### config.mk
export PLATFORM = ihp-sg13g2
export DESIGN_NAME = fix_to_float
export DESIGN_NICKNAME = d
export VERILOG_FILES = /design/src/rtl/fix_to_float_pkg.sv /design/src/rtl/fix_to_float_rounder.sv /design/src/rtl/fix_to_float.sv
export SDC_FILE = /design/constraint.sdc
export NUM_CORES = 1
export LEC_CHECK = 0
export CORE_AREA = 18 18 221 164
export CTS_CLUSTER_SIZE = 4
export DETAILED_ROUTE_END_ITERATION = 16
export DIE_AREA = 0 0 239 182
export DONT_BUFFER_PORTS = 1
export GPL_ROUTABILITY_DRIVEN = 0
export GPL_TIMING_DRIVEN = 0
export PLACE_DENSITY = 0.63
export SYNTH_ARGS = -nofsm -noshare
export SYNTH_HDL_FRONTEND = slang
export SYNTH_SLANG_ARGS = --single-unit
### constraint.sdc
create_clock -name clk_i -period 2.82 [get_ports clk_i]
set_input_delay 0.564 -clock clk_i [delete_from_list [all_inputs] [get_ports clk_i]]
set_output_delay 0.564 -clock clk_i [all_outputs]
set_load 0.1 [all_outputs]
### src/rtl/fix_to_float_pkg.sv
// fix_to_float_pkg: shared types and float-format constants for the
// fixed-point to float converter.
//   state_e   : converter FSM states
//   MANT_W    : mantissa field width
//   EXP_W     : exponent field width
//   BIAS      : exponent bias
//   EXP_MAX   : largest finite biased exponent
//   INF_EXP   : biased exponent encoding infinity
//   rne_round : round-to-nearest-even on a mantissa, returns {carry, mant}
package fix_to_float_pkg;

  localparam int EXP_MSB_POS_DEF = 14;
  localparam int EXP_LSB_POS_DEF = 10;
  localparam int FIXED_W_DEF     = 80;

  localparam int MANT_W  = EXP_LSB_POS_DEF;
  localparam int EXP_W   = EXP_MSB_POS_DEF - EXP_LSB_POS_DEF + 1;
  localparam int BIAS    = (1 << (EXP_MSB_POS_DEF - EXP_LSB_POS_DEF)) - 1;
  localparam int INF_EXP = (1 << EXP_W) - 1;
  localparam int EXP_MAX = INF_EXP - 1;

  typedef enum logic [1:0] {
    IDLE  = 2'd0,
    NORM  = 2'd1,
    ROUND = 2'd2,
    OUT   = 2'd3
  } state_e;

  function automatic logic [MANT_W:0] rne_round(input logic [MANT_W-1:0] mant,
                                                input logic              guard,
                                                input logic              sticky);
    logic up;
    up = guard & (sticky | mant[0]);
    return {1'b0, mant} + (MANT_W+1)'(up);
  endfunction

endpackage

### src/rtl/fix_to_float_rounder.sv
// fix_to_float_rounder: combinational pack/round/overflow stage used in the
// ROUND state.
//   sign_i     : operand sign
//   mag_i      : magnitude; normalised (MSB set) unless zero or denormal
//   sh_i       : number of left shifts applied during normalisation
//   result_o   : packed {sign, exp, mantissa}
//   overflow_o : result saturated to +/-inf
//   inexact_o  : guard or sticky nonzero (or overflow)
module fix_to_float_rounder
  import fix_to_float_pkg::*;
#(
  parameter int FIXED_W = FIXED_W_DEF,
  parameter int SH_W    = 7,
  parameter int FLOAT_W = EXP_MSB_POS_DEF + 2
) (
  input  logic               sign_i,
  input  logic [FIXED_W-1:0] mag_i,
  input  logic [SH_W-1:0]    sh_i,
  output logic [FLOAT_W-1:0] result_o,
  output logic               overflow_o,
  output logic               inexact_o
);

  // Wide enough for the largest unbiased position plus the rounding carry.
  localparam int EXP_CALC_W = $clog2(FIXED_W) + 2;
  // Fixed-point LSB sits at 2^-(BIAS+MANT_W-1).
  localparam int FRAC_BITS  = BIAS + MANT_W - 1;

  logic [EXP_CALC_W-1:0] exp_calc;
  logic [MANT_W-1:0]     mant;
  logic                  guard;
  logic                  sticky;
  logic [MANT_W:0]       rounded;

  always_comb begin
    result_o   = '0;
    overflow_o = 1'b0;
    inexact_o  = 1'b0;
    mant       = mag_i[FIXED_W-2 -: MANT_W];
    guard      = mag_i[FIXED_W-2-MANT_W];
    sticky     = |mag_i[FIXED_W-3-MANT_W:0];
    rounded    = rne_round(mant, guard, sticky);
    // Leading one sits at FIXED_W-1-sh; its unbiased exponent is that minus
    // FRAC_BITS, then rebias.
    exp_calc   = EXP_CALC_W'(FIXED_W - 1 - FRAC_BITS + BIAS) - EXP_CALC_W'(sh_i);
    if (rounded[MANT_W]) begin
      exp_calc = exp_calc + EXP_CALC_W'(1);
    end

    if (mag_i == '0) begin
      result_o = '0;
    end else if (mag_i[FIXED_W-1:MANT_W] == '0) begin
      // Denormal: magnitude fits the mantissa field directly, no rounding.
      result_o = {sign_i, {EXP_W{1'b0}}, mag_i[MANT_W-1:0]};
    end else if (exp_calc > EXP_CALC_W'(EXP_MAX)) begin
      result_o   = {sign_i, EXP_W'(INF_EXP), {MANT_W{1'b0}}};
      overflow_o = 1'b1;
      inexact_o  = 1'b1;
    end else begin
      result_o  = {sign_i, exp_calc[EXP_W-1:0], rounded[MANT_W-1:0]};
      inexact_o = guard | sticky;
    end
  end

endmodule

### src/rtl/fix_to_float.sv
// fix_to_float: sequential signed fixed-point to binary float converter with
// iterative normalisation and round-to-nearest-even.
//   clk_i, rst_i          : clock, async active-high reset
//   in_valid_i/in_ready_o : operand handshake (ready only in IDLE)
//   fixed_point_value_i   : signed two's-complement operand
//   out_valid_o/out_ready_i : result handshake
//   float_point_operand_o : {sign, exp, mantissa}
//   overflow_flag_o       : result saturated to +/-inf
//   inexact_flag_o        : rounding discarded nonzero bits
// Build option: FIX_TO_FLOAT_FAST_NORM_EN enables 8-bit normalisation steps.
module fix_to_float
  import fix_to_float_pkg::*;
#(
  parameter int EXP_MSB_POS    = EXP_MSB_POS_DEF,
  parameter int EXP_LSB_POS    = EXP_LSB_POS_DEF,
  parameter int FLOAT_OP_WIDTH = EXP_MSB_POS + 2,
  parameter int FIXED_OP_WIDTH = FIXED_W_DEF
) (
  input  logic                      clk_i,
  input  logic                      rst_i,
  input  logic                      in_valid_i,
  output logic                      in_ready_o,
  input  logic [FIXED_OP_WIDTH-1:0] fixed_point_value_i,
  output logic                      out_valid_o,
  input  logic                      out_ready_i,
  output logic [FLOAT_OP_WIDTH-1:0] float_point_operand_o,
  output logic                      overflow_flag_o,
  output logic                      inexact_flag_o
);

  localparam int W    = FIXED_OP_WIDTH;
  localparam int SH_W = $clog2(W);

  state_e                    state_q, state_d;
  logic                      sign_q, sign_d;
  logic [W-1:0]              mag_q, mag_d;
  logic [SH_W-1:0]           sh_q, sh_d;
  logic [FLOAT_OP_WIDTH-1:0] result_q, result_d;
  logic                      ovf_q, ovf_d;
  logic                      inex_q, inex_d;

  logic [W-1:0]              in_mag;
  logic [FLOAT_OP_WIDTH-1:0] rnd_result;
  logic                      rnd_ovf;
  logic                      rnd_inex;

  // Unsigned negate maps -2^(W-1) onto 2^(W-1) exactly.
  assign in_mag = fixed_point_value_i[W-1] ? (~fixed_point_value_i + W'(1))
                                           : fixed_point_value_i;

  fix_to_float_rounder #(
    .FIXED_W (W),
    .SH_W    (SH_W),
    .FLOAT_W (FLOAT_OP_WIDTH)
  ) u_rounder (
    .sign_i     (sign_q),
    .mag_i      (mag_q),
    .sh_i       (sh_q),
    .result_o   (rnd_result),
    .overflow_o (rnd_ovf),
    .inexact_o  (rnd_inex)
  );

  always_comb begin
    state_d  = state_q;
    sign_d   = sign_q;
    mag_d    = mag_q;
    sh_d     = sh_q;
    result_d = result_q;
    ovf_d    = ovf_q;
    inex_d   = inex_q;
    case (state_q)
      IDLE: begin
        if (in_valid_i) begin
          sign_d  = fixed_point_value_i[W-1];
          mag_d   = in_mag;
          sh_d    = '0;
          // Zero and denormals bypass normalisation.
          state_d = (in_mag[W-1:EXP_LSB_POS] == '0) ? ROUND : NORM;
        end
      end
      NORM: begin
        if (mag_q[W-1]) begin
          state_d = ROUND;
`ifdef FIX_TO_FLOAT_FAST_NORM_EN
        end else if (mag_q[W-1 -: 8] == 8'd0 &&
                     (W - 1 - int'(sh_q)) >= EXP_LSB_POS + 8) begin
          mag_d = mag_q << 8;
          sh_d  = sh_q + SH_W'(8);
`endif
        end else begin
          mag_d = mag_q << 1;
          sh_d  = sh_q + SH_W'(1);
        end
      end
      ROUND: begin
        result_d = rnd_result;
        ovf_d    = rnd_ovf;
        inex_d   = rnd_inex;
        state_d  = OUT;
      end
      OUT: begin
        if (out_ready_i) begin
          state_d = IDLE;
        end
      end
      default: state_d = IDLE;
    endcase
  end

  always_ff @(posedge clk_i or posedge rst_i) begin
    if (rst_i) begin
      state_q  <= IDLE;
      sign_q   <= 1'b0;
      mag_q    <= '0;
      sh_q     <= '0;
      result_q <= '0;
      ovf_q    <= 1'b0;
      inex_q   <= 1'b0;
    end else begin
      state_q  <= state_d;
      sign_q   <= sign_d;
      mag_q    <= mag_d;
      sh_q     <= sh_d;
      result_q <= result_d;
      ovf_q    <= ovf_d;
      inex_q   <= inex_d;
    end
  end

  assign in_ready_o            = (state_q == IDLE);
  assign out_valid_o           = (state_q == OUT);
  assign float_point_operand_o = result_q;
  assign overflow_flag_o       = ovf_q;
  assign inexact_flag_o        = inex_q;

endmodule

### ihp-sg13g2_excerpts/config.mk
# Some lines of ihp-sg13g2/config.mk
# A value set with ?= is a default, which the design's own settings replace.
export DONT_USE_CELLS += \
sg13g2_lgcp_1 \
sg13g2_sighold \
sg13g2_slgcp_1 \
sg13g2_dfrbp_2
export IO_PLACER_V ?= Metal2
export IO_PLACER_H ?= Metal3
export MIN_ROUTING_LAYER    ?= Metal2
export MAX_ROUTING_LAYER    ?= Metal5
### ihp-sg13g2_excerpts/tech.lef
# Some lines of ihp-sg13g2/lef/sg13g2_tech.lef
LAYER Metal1
  TYPE ROUTING ;
  DIRECTION HORIZONTAL ;
  PITCH 0.42 ;
  WIDTH 0.16 ;
END Metal1
LAYER Metal2
  TYPE ROUTING ;
  DIRECTION VERTICAL ;
  PITCH 0.48 ;
  WIDTH 0.20 ;
END Metal2
LAYER Metal3
  TYPE ROUTING ;
  DIRECTION HORIZONTAL ;
  PITCH 0.42 ;
  WIDTH 0.20 ;
END Metal3
LAYER Metal4
  TYPE ROUTING ;
  DIRECTION VERTICAL ;
  PITCH 0.48 ;
  WIDTH 0.20 ;
END Metal4
LAYER Metal5
  TYPE ROUTING ;
  DIRECTION HORIZONTAL ;
  PITCH 0.42 ;
  WIDTH 0.20 ;
END Metal5
# Some lines of ihp-sg13g2/lef/sg13g2_stdcell.lef
SITE CoreSite
  CLASS CORE ;
  SIZE 0.48 BY 3.78 ;
END CoreSite
### ihp-sg13g2_excerpts/setRC.tcl
# Some lines of ihp-sg13g2/setRC.tcl
# kohm/um and pF/um, for estimates until the routed wires are extracted.
set_layer_rc -layer Metal2 -resistance 2.53519E-03 -capacitance 1.69121E-04
set_layer_rc -layer Metal3 -resistance 1.54329E-03 -capacitance 1.82832E-04
set_layer_rc -layer Metal4 -resistance 6.31424E-04 -capacitance 1.66454E-04
set_layer_rc -layer Metal5 -resistance 6.84051E-04 -capacitance 8.57431E-05
set_wire_rc -signal -resistance 2.07259E-03 -capacitance 1.73072E-04
set_wire_rc -clock -resistance 2.48603E-03 -capacitance 1.44812E-04
### ihp-sg13g2_excerpts/cells.lib
/* Parts of the Liberty data used for synthesis and timing (excerpt, values as in the source). It
   holds, for a selection of cell families, the type with the most instances after synthesis of the
   first run. It also covers part of the worst setup path after synthesis of the first run. Delay
   tables are given for some arcs of that path, cut to the rows and columns near its slews and
   loads. Of an arc's conditions, only those that set its delay on the path are kept. Other cells,
   attributes and tables are omitted. */
/* ihp-sg13g2/lib/sg13g2_stdcell_typ_1p20V_25C.lib */
library (sg13g2_stdcell_typ_1p20V_25C) {
  delay_model : table_lookup;
  capacitive_load_unit (1,pf);
  leakage_power_unit : "1pW";
  time_unit : "1ns";
  voltage_unit : "1V";
  nom_temperature : 25;
  nom_voltage : 1.2;
  operating_conditions (sg13g2_stdcell_typ_1p20V_25C) {
    process : 1;
    temperature : 25;
    voltage : 1.2;
  }
  lu_table_template (TIMING_DELAY_7x7ds1) {
    variable_1 : input_net_transition;
    variable_2 : total_output_net_capacitance;
  }
  cell (sg13g2_a21o_1) {
    area : 12.7008;
    pin (X) {
      direction : "output";
      function : "((A1*A2)+B1)";
      timing () {
        related_pin : "A1";
        timing_sense : positive_unate;
        timing_type : combinational;
        when : "!B1";
        cell_rise (TIMING_DELAY_7x7ds1) {
          index_1 ("0.0186, 0.0966, 0.174");
          index_2 ("0.001, 0.0234");
          values ( \
            "0.0807687, 0.15146", \
            "0.116643, 0.187459", \
            "0.142067, 0.214006" \
          );
        }
      }
    }
    pin (A1) {
      direction : "input";
      capacitance : 0.00271758;
    }
    pin (A2) {
      direction : "input";
      capacitance : 0.00280734;
    }
    pin (B1) {
      direction : "input";
      capacitance : 0.00263163;
    }
  }
  cell (sg13g2_and4_1) {
    area : 14.5152;
    pin (X) {
      direction : "output";
      function : "(A*B*C*D)";
      timing () {
        related_pin : "A";
        timing_sense : positive_unate;
        timing_type : combinational;
        cell_rise (TIMING_DELAY_7x7ds1) {
          index_1 ("0.0186, 0.0966");
          index_2 ("0.001, 0.0234");
          values ( \
            "0.113783, 0.19665", \
            "0.14386, 0.227413" \
          );
        }
      }
    }
    pin (A) {
      direction : "input";
      capacitance : 0.00236977;
    }
    pin (B) {
      direction : "input";
      capacitance : 0.00249579;
    }
    pin (C) {
      direction : "input";
      capacitance : 0.00249119;
    }
    pin (D) {
      direction : "input";
      capacitance : 0.00249915;
    }
  }
  cell (sg13g2_buf_1) {
    area : 7.2576;
    cell_leakage_power : 110.317;
    pin (X) {
      direction : "output";
      function : "A";
    }
    pin (A) {
      direction : "input";
      capacitance : 0.00226339;
    }
  }
  cell (sg13g2_buf_2) {
    area : 9.072;
    pin (X) {
      direction : "output";
      function : "A";
      timing () {
        related_pin : "A";
        timing_sense : positive_unate;
        timing_type : combinational;
        cell_fall (TIMING_DELAY_7x7ds1) {
          index_1 ("0.0186, 0.0966");
          index_2 ("0.001, 0.0468");
          values ( \
            "0.0610477, 0.122568", \
            "0.0973287, 0.160149" \
          );
        }
      }
    }
    pin (A) {
      direction : "input";
      capacitance : 0.00261926;
    }
  }
  cell (sg13g2_dfrbpq_1) {
    area : 48.9888;
    cell_leakage_power : 510.516;
    pin (Q) {
      direction : "output";
      function : "IQ";
    }
    pin (CLK) {
      direction : "input";
      capacitance : 0.00276968;
    }
    pin (D) {
      direction : "input";
      capacitance : 0.00141962;
    }
    pin (RESET_B) {
      direction : "input";
      capacitance : 0.00508666;
    }
    ff (IQ,IQN) {
      clear : "RESET_B'";
      clocked_on : "CLK";
      next_state : "D";
    }
  }
  cell (sg13g2_mux2_1) {
    area : 18.144;
    pin (X) {
      direction : "output";
      function : "(!S*A0)+(S*A1)";
      timing () {
        related_pin : "S";
        timing_sense : negative_unate;
        timing_type : combinational;
        when : "(A0 * !A1)";
        cell_fall (TIMING_DELAY_7x7ds1) {
          index_1 ("0.0186, 0.0966, 0.174");
          index_2 ("0.001, 0.0234");
          values ( \
            "0.138607, 0.204684", \
            "0.171992, 0.237997", \
            "0.193266, 0.259153" \
          );
        }
      }
    }
    pin (A0) {
      direction : "input";
      capacitance : 0.00278055;
    }
    pin (A1) {
      direction : "input";
      capacitance : 0.00288461;
    }
    pin (S) {
      direction : "input";
      capacitance : 0.00505031;
    }
  }
  cell (sg13g2_nand2_1) {
    area : 7.2576;
    cell_leakage_power : 81.2456;
    pin (Y) {
      direction : "output";
      function : "!(A*B)";
    }
    pin (A) {
      direction : "input";
      capacitance : 0.00288593;
    }
    pin (B) {
      direction : "input";
      capacitance : 0.00297812;
    }
  }
  cell (sg13g2_nor4_2) {
    area : 21.7728;
    pin (Y) {
      direction : "output";
      function : "!(A+B+C+D)";
      timing () {
        related_pin : "A";
        timing_sense : negative_unate;
        timing_type : combinational;
        cell_rise (TIMING_DELAY_7x7ds1) {
          index_1 ("0.0186, 0.0966");
          index_2 ("0.001, 0.0468");
          values ( \
            "0.111204, 0.386114", \
            "0.13666, 0.41212" \
          );
        }
      }
    }
    pin (A) {
      direction : "input";
      capacitance : 0.00575888;
    }
    pin (B) {
      direction : "input";
      capacitance : 0.00571716;
    }
    pin (C) {
      direction : "input";
      capacitance : 0.00567206;
    }
    pin (D) {
      direction : "input";
      capacitance : 0.00553397;
    }
  }
  cell (sg13g2_o21ai_1) {
    area : 9.072;
    cell_leakage_power : 126.64;
    pin (Y) {
      direction : "output";
      function : "!((A1+A2)*B1)";
    }
    pin (A1) {
      direction : "input";
      capacitance : 0.00337155;
    }
    pin (A2) {
      direction : "input";
      capacitance : 0.0033406;
    }
    pin (B1) {
      direction : "input";
      capacitance : 0.00320963;
    }
  }
}
The excerpt's cells in the synthesized netlist of the first run
Cells by type
  o21ai_1: number 140, total area 1270.1 um^2
  dfrbpq_1: number 108, total area 5290.8 um^2
  nand2_1: number 106, total area 769.3 um^2
  buf_1: number 78, total area 566.1 um^2
  mux2_1: number 33, total area 598.8 um^2
  nor4_2: number 11, total area 239.5 um^2
  buf_2: number 8, total area 72.6 um^2
  and4_1: number 7, total area 101.6 um^2
  a21o_1: number 6, total area 76.2 um^2
  types not in the excerpt (24): number 493, total area 5230.2 um^2
  total: number 990, total area 14215.1 um^2

Worst setup path after synthesis of the first run, arc by arc
Ideal clock, no wire load.
Start of the path
  path type: in2reg
  arrival at the input port: 0.5640 ns
Arc by arc
  buf_4: timing arc A to X, edge in and out fall to fall, input transition 0.0000 ns, load 0.0248 pF, cell delay 0.0700 ns, arrival at the output 0.6340 ns
  or4_1: timing arc A to X, edge in and out fall to fall, input transition 0.0332 ns, load 0.0026 pF, cell delay 0.1973 ns, arrival at the output 0.8313 ns
  buf_2: timing arc A to X, edge in and out fall to fall, input transition 0.0407 ns, load 0.0168 pF, cell delay 0.0927 ns, arrival at the output 0.9240 ns
  or4_1: timing arc B to X, edge in and out fall to fall, input transition 0.0392 ns, load 0.0036 pF, cell delay 0.1982 ns, arrival at the output 1.1222 ns
  buf_4: timing arc A to X, edge in and out fall to fall, input transition 0.0439 ns, load 0.0349 pF, cell delay 0.0982 ns, arrival at the output 1.2204 ns
  nor2_2: timing arc A to Y, edge in and out fall to rise, input transition 0.0417 ns, load 0.0262 pF, cell delay 0.1234 ns, arrival at the output 1.3437 ns
  a21o_1: timing arc A1 to X, edge in and out rise to rise, input transition 0.1306 ns, load 0.0103 pF, cell delay 0.1575 ns, arrival at the output 1.5012 ns
  mux2_1: timing arc S to X, edge in and out rise to fall, input transition 0.0587 ns, load 0.0025 pF, cell delay 0.1601 ns, arrival at the output 1.6612 ns
  or4_1: timing arc B to X, edge in and out fall to fall, input transition 0.0342 ns, load 0.0058 pF, cell delay 0.2054 ns, arrival at the output 1.8666 ns
  nor4_2: timing arc A to Y, edge in and out fall to rise, input transition 0.0511 ns, load 0.0024 pF, cell delay 0.1300 ns, arrival at the output 1.9966 ns
  and4_1: timing arc A to X, edge in and out rise to rise, input transition 0.0874 ns, load 0.0056 pF, cell delay 0.1575 ns, arrival at the output 2.1541 ns
  a221oi_1: timing arc B1 to Y, edge in and out rise to fall, input transition 0.0494 ns, load 0.0014 pF, cell delay 0.0601 ns, arrival at the output 2.2142 ns
At the end point
  arrival: 2.2142 ns
  data required time: 2.6494 ns
  slack: 0.4352 ns

==> Implementation_results.wiki, run 1 <==
{| class="wikitable"
! Metric !! Value
|-
| Final Skew || roughly 0.012 ns
|-
| Worst Path Max Fanout || 6
|-
| Remaining routing DRC violations || 0
|-
| Number of fill cells || around 1700
|-
| Fraction of the mapped netlist area in compound gates || approximately 18%
|-
| Number of antenna violations at the first check in global routing || 0
|-
| Combinational family with the most area after synthesis || simple AND/OR/NAND/NOR gates
|-
| Starting Density || roughly half
|-
| Dpl ws || -0.2274 ns
|-
| Multiplexer area fraction after synthesis || under 10%
|-
| Area taken by flip-flops and latches || 5291 µm²
|-
| Setup repair after global routing missed its margin || no
|-
| Metal3 wirelength from detailed routing || ~21000 µm
|-
| Arrival time worst endpoint || 2.81 ns
|-
| Flip-flop cell with the highest count after synthesis || dfrbpq_1
|-
| Routed Metal4 length || approximately 2400 µm
|-
| Most prevalent standard cell on the critical path || nor4_2
|-
| CTS tree || done
|-
| Instance area after placement || between 10000 and 15000 µm²
|-
| Post-synthesis cell type with the largest combined area || dfrbpq_1
|-
| Count leader, synth || o21ai_1
|-
| Violated checks || fanout limit
|-
| Total number of vias || slightly below 8000
|-
| Clock insertion delay at the later pin of the skew report || 0.30 ns
|-
| Flop and latch count out of synthesis || between 100 and 150
|-
| Post-DRT Antenna Nets || 0
|-
| Layout overhead on the synthesized area || 9.086%
|-
| Post-synthesis cell count || 990
|-
| Share of final-layout standard cells stronger than drive strength 1 || 4.810%
|-
| Number of buffers inserted by hold repair at cts || 0
|-
| Inserted Clock Buffers || 17
|-
| Slowest CP cell || nor4_2
|-
| CTS sink cnt || 108
|-
| Yosys cell types || 33
|-
| Critical Path End || state_q[0]
|-
| Number of primary I/O pins || between 100 and 150
|-
| Die area || around 43000 µm²
|-
| Top cells by instance count after synthesis || o21ai_1, dfrbpq_1, nand2_1
|-
| Number of global-route vias before repair || 7804
|-
| Buffer depth of the longest clock path || 2
|-
| Shortest period the worst path allows || 2.677 ns
|-
| Pwr Density || between 400 and 500 nW/µm²
|-
| Root buffer cell || buf_8
|-
| Outcome || finished, violations left
|-
| Metal2 wire length || about 17000 µm
|-
| Total number of nets in the final design || ~1200
|-
| Maximum number of pins on one net before global-route repair || 17
|-
| Residual overflow from global routing || 0
|-
| Final HPWL DP || approximately 34000 µm
|-
| Data required, critical path || approximately 3.0 ns
|-
| Achievable Freq || ~370 MHz
|-
| Largest vdd supply drop || 7.900 mV
|-
| Global-route total usage across every layer || between 10% and 20%
|-
| Hold slack || between 0.3 and 0.4 ns
|-
| Biggest area contributors in the synthesized netlist || dfrbpq_1, o21ai_1, nand2_1, a22oi_1, xnor2_1
|-
| Synth top area share || between 30% and 40%
|-
| Register-to-register setup slack || ~0.42 ns
|-
| Detailed-router iteration count before antenna repair || 5
|-
| Worst reg2reg path endpoint || mag_q[44]
|-
| Sequential cell area fraction in the yosys report || between 30 and 40%
|-
| Number of H-tree levels || 4
|-
| Setup total negative slack || 0 ns
|-
| Reported max-cap violation count || 0
|-
| Post-layout instance area || 15510 µm²
|-
| Final Routed Wirelength || around 40000 µm
|-
| Tcrit/Tclk final || 94.91%
|-
| Number of inserted diodes || 0
|-
| Pins over their fanout limit || 1
|-
| Critical path start-end classification || input pin to register
|-
| Multi-input logic area || 7954 µm²
|-
| Reg2reg start || state_q[1]
|-
| Die Y-Extent || between 150 and 200 µm
|-
| Cells along the critical path || buf_4 -> or4_1 -> buf_1 -> nor4_2 -> nand3_1 -> o21ai_1 -> xor2_1 -> nand4_1 -> nor4_2 -> and4_1 -> a221oi_1
|-
| Initial drt markers || slightly below 600
|-
| Final number of max-transition violations || 0
|-
| Number of nets in the synthesized netlist || 1074
|-
| Area inside the core boundary || slightly below 30000 µm²
|-
| Slowest cell delay on critical path || between 0.3 and 0.4 ns
|-
| Yosys warning count || 1
|-
| Cell family with most CP delay || simple AND/OR/NAND/NOR gates
|-
| Total stage count of the critical path || 11
|-
| Horizontal extent of the die || 239 µm
|-
| Fin worst setup slack || 0.1435 ns
|-
| Row count || 38
|-
| Standby leakage power || between 900 and 1000 nW
|-
| Via density || 7.172
|-
| Number of setup violations in the final report || 0
|-
| CP startpoint || fixed_point_value_i[0]
|-
| Category of the worst setup path capture point || register
|-
| Per-instance average area after synthesis || about 14 µm²
|-
| Count of cells along the worst register-to-register path || 12
|-
| Actual slew at the worst max-slew pin || between 0.9 and 1 ns
|-
| Classification of the worst-slack hold path || register to register
|-
| Worst relative slew slack || approximately 62%
|-
| Tap cells || 0
|-
| Final hold violation count || 0
|-
| Xor-xnor portion of the synthesized cell area || around 9%
|-
| Clock input transition at the sequential cells of the worst setup and hold paths || 0.03 ns
|-
| Launching element type of the critical path || input pin
|-
| Global-route wire length before repair || 60250 µm
|-
| Simple-Gate Fraction of Synth Area || around 24%
|-
| Number of buffers and inverters on the critical path || 2
|-
| Cell area after synthesis || approximately 14000 µm²
|-
| Overall power consumption || 6.760 mW
|-
| # port buffers || 0
|-
| Per-cell routed wire length || between 30 and 40 µm
|}
[state kept, by name, indices dropped and copies added (netlist names)]
name                   flops
mag_q                     80
float_point_operand_o     16
sh_q                       7
state_q                    2
inexact_flag_o             1
overflow_flag_o            1
sign_q                     1
[tightest hold or removal path, stage by stage, from the launching register on]
cell	delay, ns
dfrbpq_1	0.19
nand2_1	0.04
o21ai_1	0.04
[final cells by class]
cell class,instances,share of cell area (%)
clock buffer,17,4.832
clock inverter,4,0.1404
inverter,39,1.380
buffer,95,4.960
sequential,108,34.11
timing repair buffer,70,3.287
multi-input combinational,748,51.29
[logic make-up after synthesis]
| family | count (synthesis) |
|---|---|
| compound gates | 265 |
| buf+inv | 134 |
| xor+xnor | 88 |
| simple gates | 362 |
| flops | 108 |
| mux | 33 |
[how the worst min path moves through the flow]
stage / startpoint / end / slack [ns] / depth (start not counted)
2_1_floorplan: sign_q / sign_q / 0.26 / 2
3_3_place_gp: mag_q[39] / mag_q[39] / 0.30 / 2
3_5_place_dp: mag_q[39] / mag_q[39] / 0.30 / 2
4_1_cts: mag_q[39] / mag_q[39] / 0.31 / 2
5_1_grt: out_ready_i / state_q[0] / 0.31 / 1
6_report: sign_q / sign_q / 0.31 / 2
[where the power goes]
part | total, mW | switching, mW | internal [mW]
Sequential | 3.59 | 0.603 | 2.99
Clock | 1.32 | 0.463 | 0.854
Combinational | 1.85 | 1.16 | 0.690
[per-layer routing]
| layer | track usage, % | part of all wire [%] |
|---|---|---|
| Metal4 | 0.6436 | 5.9 |
| Metal5 | 0.1181 | 0.42 |
| Metal2 | 26.51 | 42 |
| Metal3 | 22.84 | 51 |
[cell usage in the layout, fill, tap and decap left out, drive strengths merged, types with 9 or more instances in the layout]
cell type	n
xor2	44
nor4	45
dfrbpq	108
or2	20
and2	23
buf	182
a21oi	39
nand4	14
inv	43
a221oi	14
xnor2	44
nor2	51
nor3	19
mux2	33
nor2b	9
or4	18
nand3	23
nand2	108
o21ai	140
a22oi	66
[through the flow]
stage / util, % / instances
floorplan: - / 990
global placement: 48.87 / 990
detailed placement: 50.61 / 1060
CTS: 53.26 / 1081
global route: 53.31 / 1081
finish: 53.31 / 1081
[what timing repair did]
action / CTS / global route
gates resized for setup: 0 / 2
setup endpoints to repair: 0 / 1
setup buffers: 0 / 0
endpoints found under the hold margin: 0 / 0
Note: power is estimated with default switching activity, not from simulation.
==> run 2: changes to the inputs <==
--- a/config.mk
+++ b/config.mk
@@ -5,6 +5,8 @@
 export SDC_FILE = /design/constraint.sdc
 export NUM_CORES = 1
 export LEC_CHECK = 0
+export CELL_PAD_IN_SITES_DETAIL_PLACEMENT = 1
+export CELL_PAD_IN_SITES_GLOBAL_PLACEMENT = 1
 export CORE_AREA = 18 18 221 164
 export CTS_CLUSTER_SIZE = 4
 export DETAILED_ROUTE_END_ITERATION = 16
@@ -12,7 +14,7 @@
 export DONT_BUFFER_PORTS = 1
 export GPL_ROUTABILITY_DRIVEN = 0
 export GPL_TIMING_DRIVEN = 0
-export PLACE_DENSITY = 0.63
+export PLACE_DENSITY = 0.78
 export SYNTH_ARGS = -nofsm -noshare
 export SYNTH_HDL_FRONTEND = slang
 export SYNTH_SLANG_ARGS = --single-unit
==> run 2 against run 1 <==
  * The flow still finishes with violations (fanout limit)
  * Worst setup slack got worse by 0.024 ns
  * Clock power about the same
  * Die area did not move
  * Register-to-register slack got worse by 0.11 ns
  * Routed wire length grew 7.0%
  * Sequential power hardly changed
  * Global-route usage increased by 0.76 points
  * Non-clock buffer count increased by 10
  * Power is 0.78% higher
  * Via count rose by 2.0%
==> Implementation_results.wiki, run 2 (synthesized netlist as in run 1, its figures left out) <==
{| class="wikitable"
! Metric !! Value
|-
| Standby leakage power || between 800 and 900 nW
|-
| Via density || roughly 7.2
|-
| Final number of max-transition violations || 0
|-
| Cells along the critical path || nor3_1 -> nand4_1 -> buf_1 -> buf_1 -> nor2_2 -> buf_2 -> buf_1 -> a21oi_1 -> xor2_1 -> or4_1 -> nor4_2 -> and4_2 -> a221oi_1
|-
| Violated checks || fanout limit
|-
| Pwr Density || around 440 nW/µm²
|-
| Per-cell routed wire length || 40.33 µm
|-
| Worst relative slew slack || between 60 and 70%
|-
| Most prevalent standard cell on the critical path || buf_1
|-
| Total number of nets in the final design || around 1200
|-
| Category of the worst setup path capture point || register
|-
| Number of setup violations in the final report || 0
|-
| Global-route total usage across every layer || around an eighth
|-
| Starting Density || 48.87%
|-
| Fin worst setup slack || ~0.12 ns
|-
| Metal3 wirelength from detailed routing || approximately 22000 µm
|-
| Final Routed Wirelength || approximately 44000 µm
|-
| Metal2 wire length || between 15000 and 20000 µm
|-
| Outcome || finished, violations left
|-
| Area inside the core boundary || just under 30000 µm²
|-
| Global-route wire length before repair || about 64000 µm
|-
| # port buffers || 0
|-
| Residual overflow from global routing || 0
|-
| Cell family with most CP delay || simple AND/OR/NAND/NOR gates
|-
| Post-layout instance area || roughly 16000 µm²
|-
| Remaining routing DRC violations || 0
|-
| Actual slew at the worst max-slew pin || between 0.9 and 1 ns
|-
| Tcrit/Tclk final || between 90% and 100%
|-
| Dpl ws || -0.3529 ns
|-
| Root buffer cell || buf_8
|-
| Buffer depth of the longest clock path || 2
|-
| Horizontal extent of the die || between 200 and 250 µm
|-
| Slowest CP cell || nor3_1
|-
| Die area || between 40000 and 50000 µm²
|-
| Critical path start-end classification || input pin to register
|-
| Arrival time worst endpoint || around 2.8 ns
|-
| Clock input transition at the sequential cells of the worst setup and hold paths || 0.03 ns
|-
| Share of final-layout standard cells stronger than drive strength 1 || under 10%
|-
| Final Skew || between 0.007 and 0.008 ns
|-
| Commonest non-fill, non-tap cell in the layout || buf_1
|-
| Max FFs per register || 80
|-
| Number of H-tree levels || 4
|-
| Maximum number of pins on one net before global-route repair || 17
|-
| Overall power consumption || a little under 7 mW
|-
| Layout overhead on the synthesized area || 9.648%
|-
| Data required, critical path || 2.95 ns
|-
| Slowest cell delay on critical path || 0.35 ns
|-
| Number of buffers and inverters on the critical path || 4
|-
| Number of global-route vias before repair || 8162
|-
| Largest vdd supply drop || slightly above 8 mV
|-
| CTS tree || done
|-
| Row count || 38
|-
| Register with the most flip-flops || mag_q
|-
| Pins over their fanout limit || 1
|-
| Post-DRT Antenna Nets || 0
|-
| Final HPWL DP || between 30000 and 40000 µm
|-
| Setup repair after global routing missed its margin || no
|-
| Clock insertion delay at the later pin of the skew report || about 0.30 ns
|-
| Routed Metal4 length || 2141 µm
|-
| Inserted Clock Buffers || 17
|-
| Number of antenna violations at the first check in global routing || 0
|-
| Total number of vias || approximately 7900
|-
| Number of primary I/O pins || 104
|-
| Launching element type of the critical path || input pin
|-
| Classification of the worst-slack hold path || register to register
|-
| Die Y-Extent || ~180 µm
|-
| Number of fill cells || 2033
|-
| Initial drt markers || 567
|-
| Final hold violation count || 0
|-
| Reported max-cap violation count || 0
|-
| Most frequent cells in the layout || buf_1, o21ai_1, dfrbpq_1
|-
| CTS sink cnt || around 110
|-
| Detailed-router iteration count before antenna repair || 5
|-
| Number of inserted diodes || 0
|-
| Shortest period the worst path allows || ~2.7 ns
|-
| Number of buffers inserted by hold repair at cts || 0
|-
| Instance area after placement || between 10000 and 15000 µm²
|-
| Tap cells || 0
|-
| Achievable Freq || roughly 370 MHz
|-
| Worst Path Max Fanout || 8
|}
[run 2: power breakdown]
group	switching, mW	internal [mW]
Sequential	0.605	2.99
Clock	0.471	0.854
Combinational	1.20	0.690
Total	2.28	4.53
[run 2: per-layer routing]
layer | up-vias | global-route usage [%] | part of all wire (%)
Metal1 | 3793 | - | -
Metal2 | 3849 | 28.90 | 44
Metal3 | 254 | 23.59 | 50
Metal4 | 13 | 0.5833 | 4.9
Metal5 | - | 0.2519 | 0.62
[run 2: final cells by class]
cell class | count | area (µm²) | area share (%)
plain buffers | 95 | 769.3 | 4.935
clock buffers | 17 | 749.3 | 4.807
flip-flops and latches | 108 | 5291 | 33.94
multi-input cells | 748 | 7956 | 51.04
inverters | 39 | 214.1 | 1.373
clock inverters | 4 | 21.77 | 0.1397
repair buffers | 80 | 587.9 | 3.771
[run 2: per-stage QoR]
step                      TNS [ns]  hold slack (ns)  utilization, %  cells
after floorplan                  0           0.2636               -    990
after global placement      -60.37           0.2932           48.87    990
after detailed placement   -0.6837           0.2976           50.61   1060
after CTS                        0           0.3068           53.34   1084
after global routing             0           0.3273           53.58   1091
final                            0           0.3129           53.58   1091
[run 2: final timing paths]
| check | start | end | slack [ns] | depth (start not counted) |
|---|---|---|---|---|
| setup / recovery | fixed_point_value_i[14] | state_q[0] | 0.12 | 13 |
| hold / removal | mag_q[39] | mag_q[39] | 0.31 | 2 |
| setup reg to reg | state_q[1] | mag_q[30] | 0.31 | 12 |
| hold reg to reg | mag_q[39] | mag_q[39] | 0.31 | 2 |
| max in group asynchronous | rst_i | mag_q[43] | 1.52 | 5 |
| min in group asynchronous | rst_i | mag_q[60] | 0.77 | 3 |
[run 2: tightest hold or removal path, cell delays in order (launching register included)]
cell and delay, ns:
dfrbpq_1 0.19, inv_1 0.04, a21oi_1 0.05
[run 2: repair_timing]
| item | CTS | global route |
|---|---|---|
| gates resized for setup | 0 | 3 |
| setup endpoints to repair | 2 | 2 |
| pin swaps | 2 | 3 |
| setup buffers | 3 | 7 |
==> run 3: changes to the inputs <==
--- a/config.mk
+++ b/config.mk
@@ -7,14 +7,15 @@
 export LEC_CHECK = 0
 export CELL_PAD_IN_SITES_DETAIL_PLACEMENT = 1
 export CELL_PAD_IN_SITES_GLOBAL_PLACEMENT = 1
-export CORE_AREA = 18 18 221 164
+export CORE_AREA = 18 18 223 165
 export CTS_CLUSTER_SIZE = 4
 export DETAILED_ROUTE_END_ITERATION = 16
-export DIE_AREA = 0 0 239 182
+export DIE_AREA = 0 0 241 183
 export DONT_BUFFER_PORTS = 1
 export GPL_ROUTABILITY_DRIVEN = 0
 export GPL_TIMING_DRIVEN = 0
 export PLACE_DENSITY = 0.78
 export SYNTH_ARGS = -nofsm -noshare
 export SYNTH_HDL_FRONTEND = slang
+export SYNTH_HIERARCHICAL = 1
 export SYNTH_SLANG_ARGS = --single-unit
==> constraint.sdc (replaced) <==
create_clock -name clk_i -period 2.8 [get_ports clk_i]
set_input_delay 0.56 -clock clk_i [delete_from_list [all_inputs] [get_ports clk_i]]
set_output_delay 0.56 -clock clk_i [all_outputs]
set_load 0.1 [all_outputs]
==> run 3 against run 2 <==
  * The flow still finishes with violations (fanout limit)
  * Critical path depth grew 4
  * Clock power is essentially flat
  * Via count grew 3.3%
  * Synthesized area grew 2.0%
  * Utilization grew 0.73 points
  * Sequential power shrank 7.0%
  * Non-clock buffer count shrank 3
  * Cell area grew 2.3%
  * Global-route usage shrank 0.14 points
  * Worst setup slack lost 0.033 ns
  * Synthesized cell count grew 1.2%
  * Combinational power shrank 9.5%
  * Largest cell class unchanged
==> Implementation_results.wiki, run 3 <==
{| class="wikitable"
! Metric !! Value
|-
| Outcome || finished, violations left
|-
| Violated checks || fanout limit
|-
| Number of H-tree levels || 4
|-
| Via density || ~7.4
|-
| CTS sink cnt || about 110
|-
| Post-synthesis cell type with the largest combined area || dfrbpq_1
|-
| Number of setup violations in the final report || 0
|-
| Commonest non-fill, non-tap cell in the layout || o21ai_1
|-
| Reported max-cap violation count || 0
|-
| Per-cell routed wire length || between 30 and 40 µm
|-
| Number of buffers and inverters on the critical path || 7
|-
| Number of fill cells || ~2000
|-
| Synth top area share || around 36%
|-
| Shortest period the worst path allows || ~2.7 ns
|-
| Switching share of power || about 31%
|-
| Internal cell power || ~4.4 mW
|-
| Sequential Power Share || approximately 52%
|-
| Clock input transition at the sequential cells of the worst setup and hold paths || 0.03 ns
|-
| CTS tree || done
|-
| Detailed-router iteration count before antenna repair || 5
|-
| Comb power frac || 26.8%
|-
| Flip-flop cell with the highest count after synthesis || dfrbpq_1
|-
| Layout overhead on the synthesized area || 10.01%
|-
| Total number of vias || 8170
|-
| Post-synthesis cell count || 1002
|-
| Biggest area contributors in the synthesized netlist || dfrbpq_1, o21ai_1, a22oi_1, xor2_1, nand2_1
|-
| Die Y-Extent || around 180 µm
|-
| Data required, critical path || 2.99 ns
|-
| Per-instance average area after synthesis || around 14 µm²
|-
| Root buffer cell || buf_8
|-
| Yosys cell types || 38
|-
| Tap cells || 0
|-
| Cells along the critical path || buf_8 -> buf_2 -> nor4_2 -> nand4_1 -> buf_4 -> nor2_2 -> buf_8 -> buf_2 -> buf_8 -> buf_2 -> nand2_2 -> mux2_1 -> a22oi_1 -> nor4_1 -> nand4_1 -> nor3_2 -> a21o_1
|-
| Clock insertion delay at the later pin of the skew report || 0.30 ns
|-
| Total number of nets in the final design || roughly 1200
|-
| Starting Density || between 40% and 50%
|-
| Final Routed Wirelength || between 40000 and 50000 µm
|-
| Slowest cell delay on critical path || approximately 0.28 ns
|-
| Classification of the worst-slack hold path || register to register
|-
| Initial drt markers || 485
|-
| Fin worst setup slack || 0.08653 ns
|-
| Worst relative slew slack || about 62%
|-
| Worst Path Max Fanout || 8
|-
| Hold slack || just under 0.3 ns
|-
| Number of nets in the synthesized netlist || 1086
|-
| Part of the power in the clock network || approximately a fifth
|-
| Maximum number of pins on one net before global-route repair || 17
|-
| Final instance count without filler cells || 1105
|-
| Share of final-layout standard cells stronger than drive strength 1 || under 10%
|-
| Post-DRT Antenna Nets || 0
|-
| Inserted Clock Buffers || 17
|-
| Die area || roughly 44000 µm²
|-
| Actual slew at the worst max-slew pin || between 0.9 and 1 ns
|-
| Remaining routing DRC violations || 0
|-
| Critical path start-end classification || input pin to register
|-
| Category of the worst setup path capture point || register
|-
| Arrival time worst endpoint || a little under 3 ns
|-
| Number of primary I/O pins || 104
|-
| Number of inserted diodes || 0
|-
| Flop and latch count out of synthesis || roughly 110
|-
| Top cells by instance count after synthesis || o21ai_1, dfrbpq_1, nand2_1
|-
| Final core utilization || between 50% and 60%
|-
| Cell area after synthesis || 14500 µm²
|-
| Count leader, synth || o21ai_1
|-
| Dpl ws || -0.8282 ns
|-
| Achievable Freq || 368.5 MHz
|-
| Most frequent cells in the layout || o21ai_1, buf_1, dfrbpq_1
|-
| Register with the most flip-flops || mag_q
|-
| Number of antenna violations at the first check in global routing || 0
|-
| Max FFs per register || 80
|-
| Total net switching power || around 2.0 mW
|-
| Global-route total usage across every layer || a little over an eighth
|-
| # port buffers || 0
|-
| Sequential cell area fraction in the yosys report || between 30 and 40%
|-
| Final hold violation count || 0
|-
| Final Skew || 0.007106 ns
|-
| Final number of max-transition violations || 0
|-
| Launching element type of the critical path || input pin
|-
| Buffer depth of the longest clock path || 2
|-
| Horizontal extent of the die || ~240 µm
|-
| Global-route wire length before repair || between 60000 and 70000 µm
|-
| Standby leakage power || 813.9 nW
|-
| Pins over their fanout limit || 1
|-
| Slowest CP cell || nand4_1
|-
| Area inside the core boundary || 29370 µm²
|-
| Pwr Density || 399.6 nW/µm²
|-
| Tcrit/Tclk final || ~97%
|-
| Residual overflow from global routing || 0
|-
| Largest vdd supply drop || about 6.7 mV
|-
| Yosys warning count || 4
|-
| Cell family with most CP delay || simple AND/OR/NAND/NOR gates
|-
| Number of placed cells counting well taps || between 1000 and 1500
|-
| Row count || 38
|-
| Final HPWL DP || about 36000 µm
|-
| Number of global-route vias before repair || roughly 8500
|}
[run 3: cell count changes in the layout (fill, tap and decap cells not counted), sizes merged, moves of 14 or more]
cell and delta:
a22oi +22, inv -15, nand2 -14, nand4 +19, nor2 +17, nor3 +20
[run 3: cells by family after synthesis]
group	Yosys count	share of synthesized area [%]
and+or+nand+nor	394	25.89
AOI/OAI and AO/OA	269	18.27
buffers and inverters	114	6.996
DFF	108	36.49
xor gates and xnor gates	92	9.211
muxes	25	3.129
[run 3: area by class of cell]
class	count	area, µm²	area share [%]
Clock inverter	4	21.77	0.1365
Sequential cell	108	5291	33.17
Buffer	90	883.6	5.539
Multi-Input combinational cell	780	8243	51.67
Clock buffer	17	749.3	4.697
Timing Repair Buffer	82	633.2	3.970
Inverter	24	130.6	0.8189
[run 3: worst paths after layout]
| kind | start | endpoint | slack, ns | cells after the start |
|---|---|---|---|---|
| setup / recovery | fixed_point_value_i[19] | state_q[1] | 0.09 | 17 |
| hold / removal | sign_q | sign_q | 0.30 | 2 |
| setup reg to reg | state_q[0] | mag_q[78] | 0.25 | 12 |
| hold reg to reg | sign_q | sign_q | 0.30 | 2 |
| max in group asynchronous | rst_i | mag_q[35] | 1.40 | 5 |
| min in group asynchronous | rst_i | mag_q[49] | 0.74 | 3 |
[run 3: stage by stage]
stage / instance area, µm² / setup TNS (ns) / total power, mW
floorplan: 14500 / 0 / 4.344
global placement: 14500 / -59.01 / 4.830
detailed placement: 15020 / -21.08 / 4.994
CTS: 15840 / 0 / 6.321
global route: 15950 / -0.001820 / 6.642
finish: 15950 / 0 / 6.375
[run 3: routing by layer]
metal   share of wire [%]  vias to the layer above  routed length, µm  GRT usage, %
Metal5              0.083                        -                 36             0
Metal4                3.4                        5               1477        0.1600
Metal3                 51                      242              22320         23.73
Metal2                 45                     4031              19680         28.78
Metal1                  -                     3892                  -             -
[run 3: power by group through the flow]
stage,combinational (mW),sequential [mW],clock [mW]
2_1_floorplan,1.15,3.20,0
3_3_place_gp,1.47,3.36,0
3_5_place_dp,1.66,3.34,0
4_1_cts,1.68,3.32,1.32
5_1_grt,1.88,3.39,1.37
6_report,1.71,3.34,1.32
[run 3: repair_timing]
item / in CTS / in global routing
hold buffers: 0 / 0
setup buffers: 2 / 8
endpoints found under the setup margin: 25 / 26
gates resized for setup: 10 / 11
pin swaps: 2 / 7
[run 3: worst reg2reg max path: cells and delay by family, from the launching register on]
kind | cells | stage delay, ns
buf+inv | 7 | 1.01
flops | 1 | 0.17
simple gates | 4 | 1.08
compound gates | 1 | 0.17
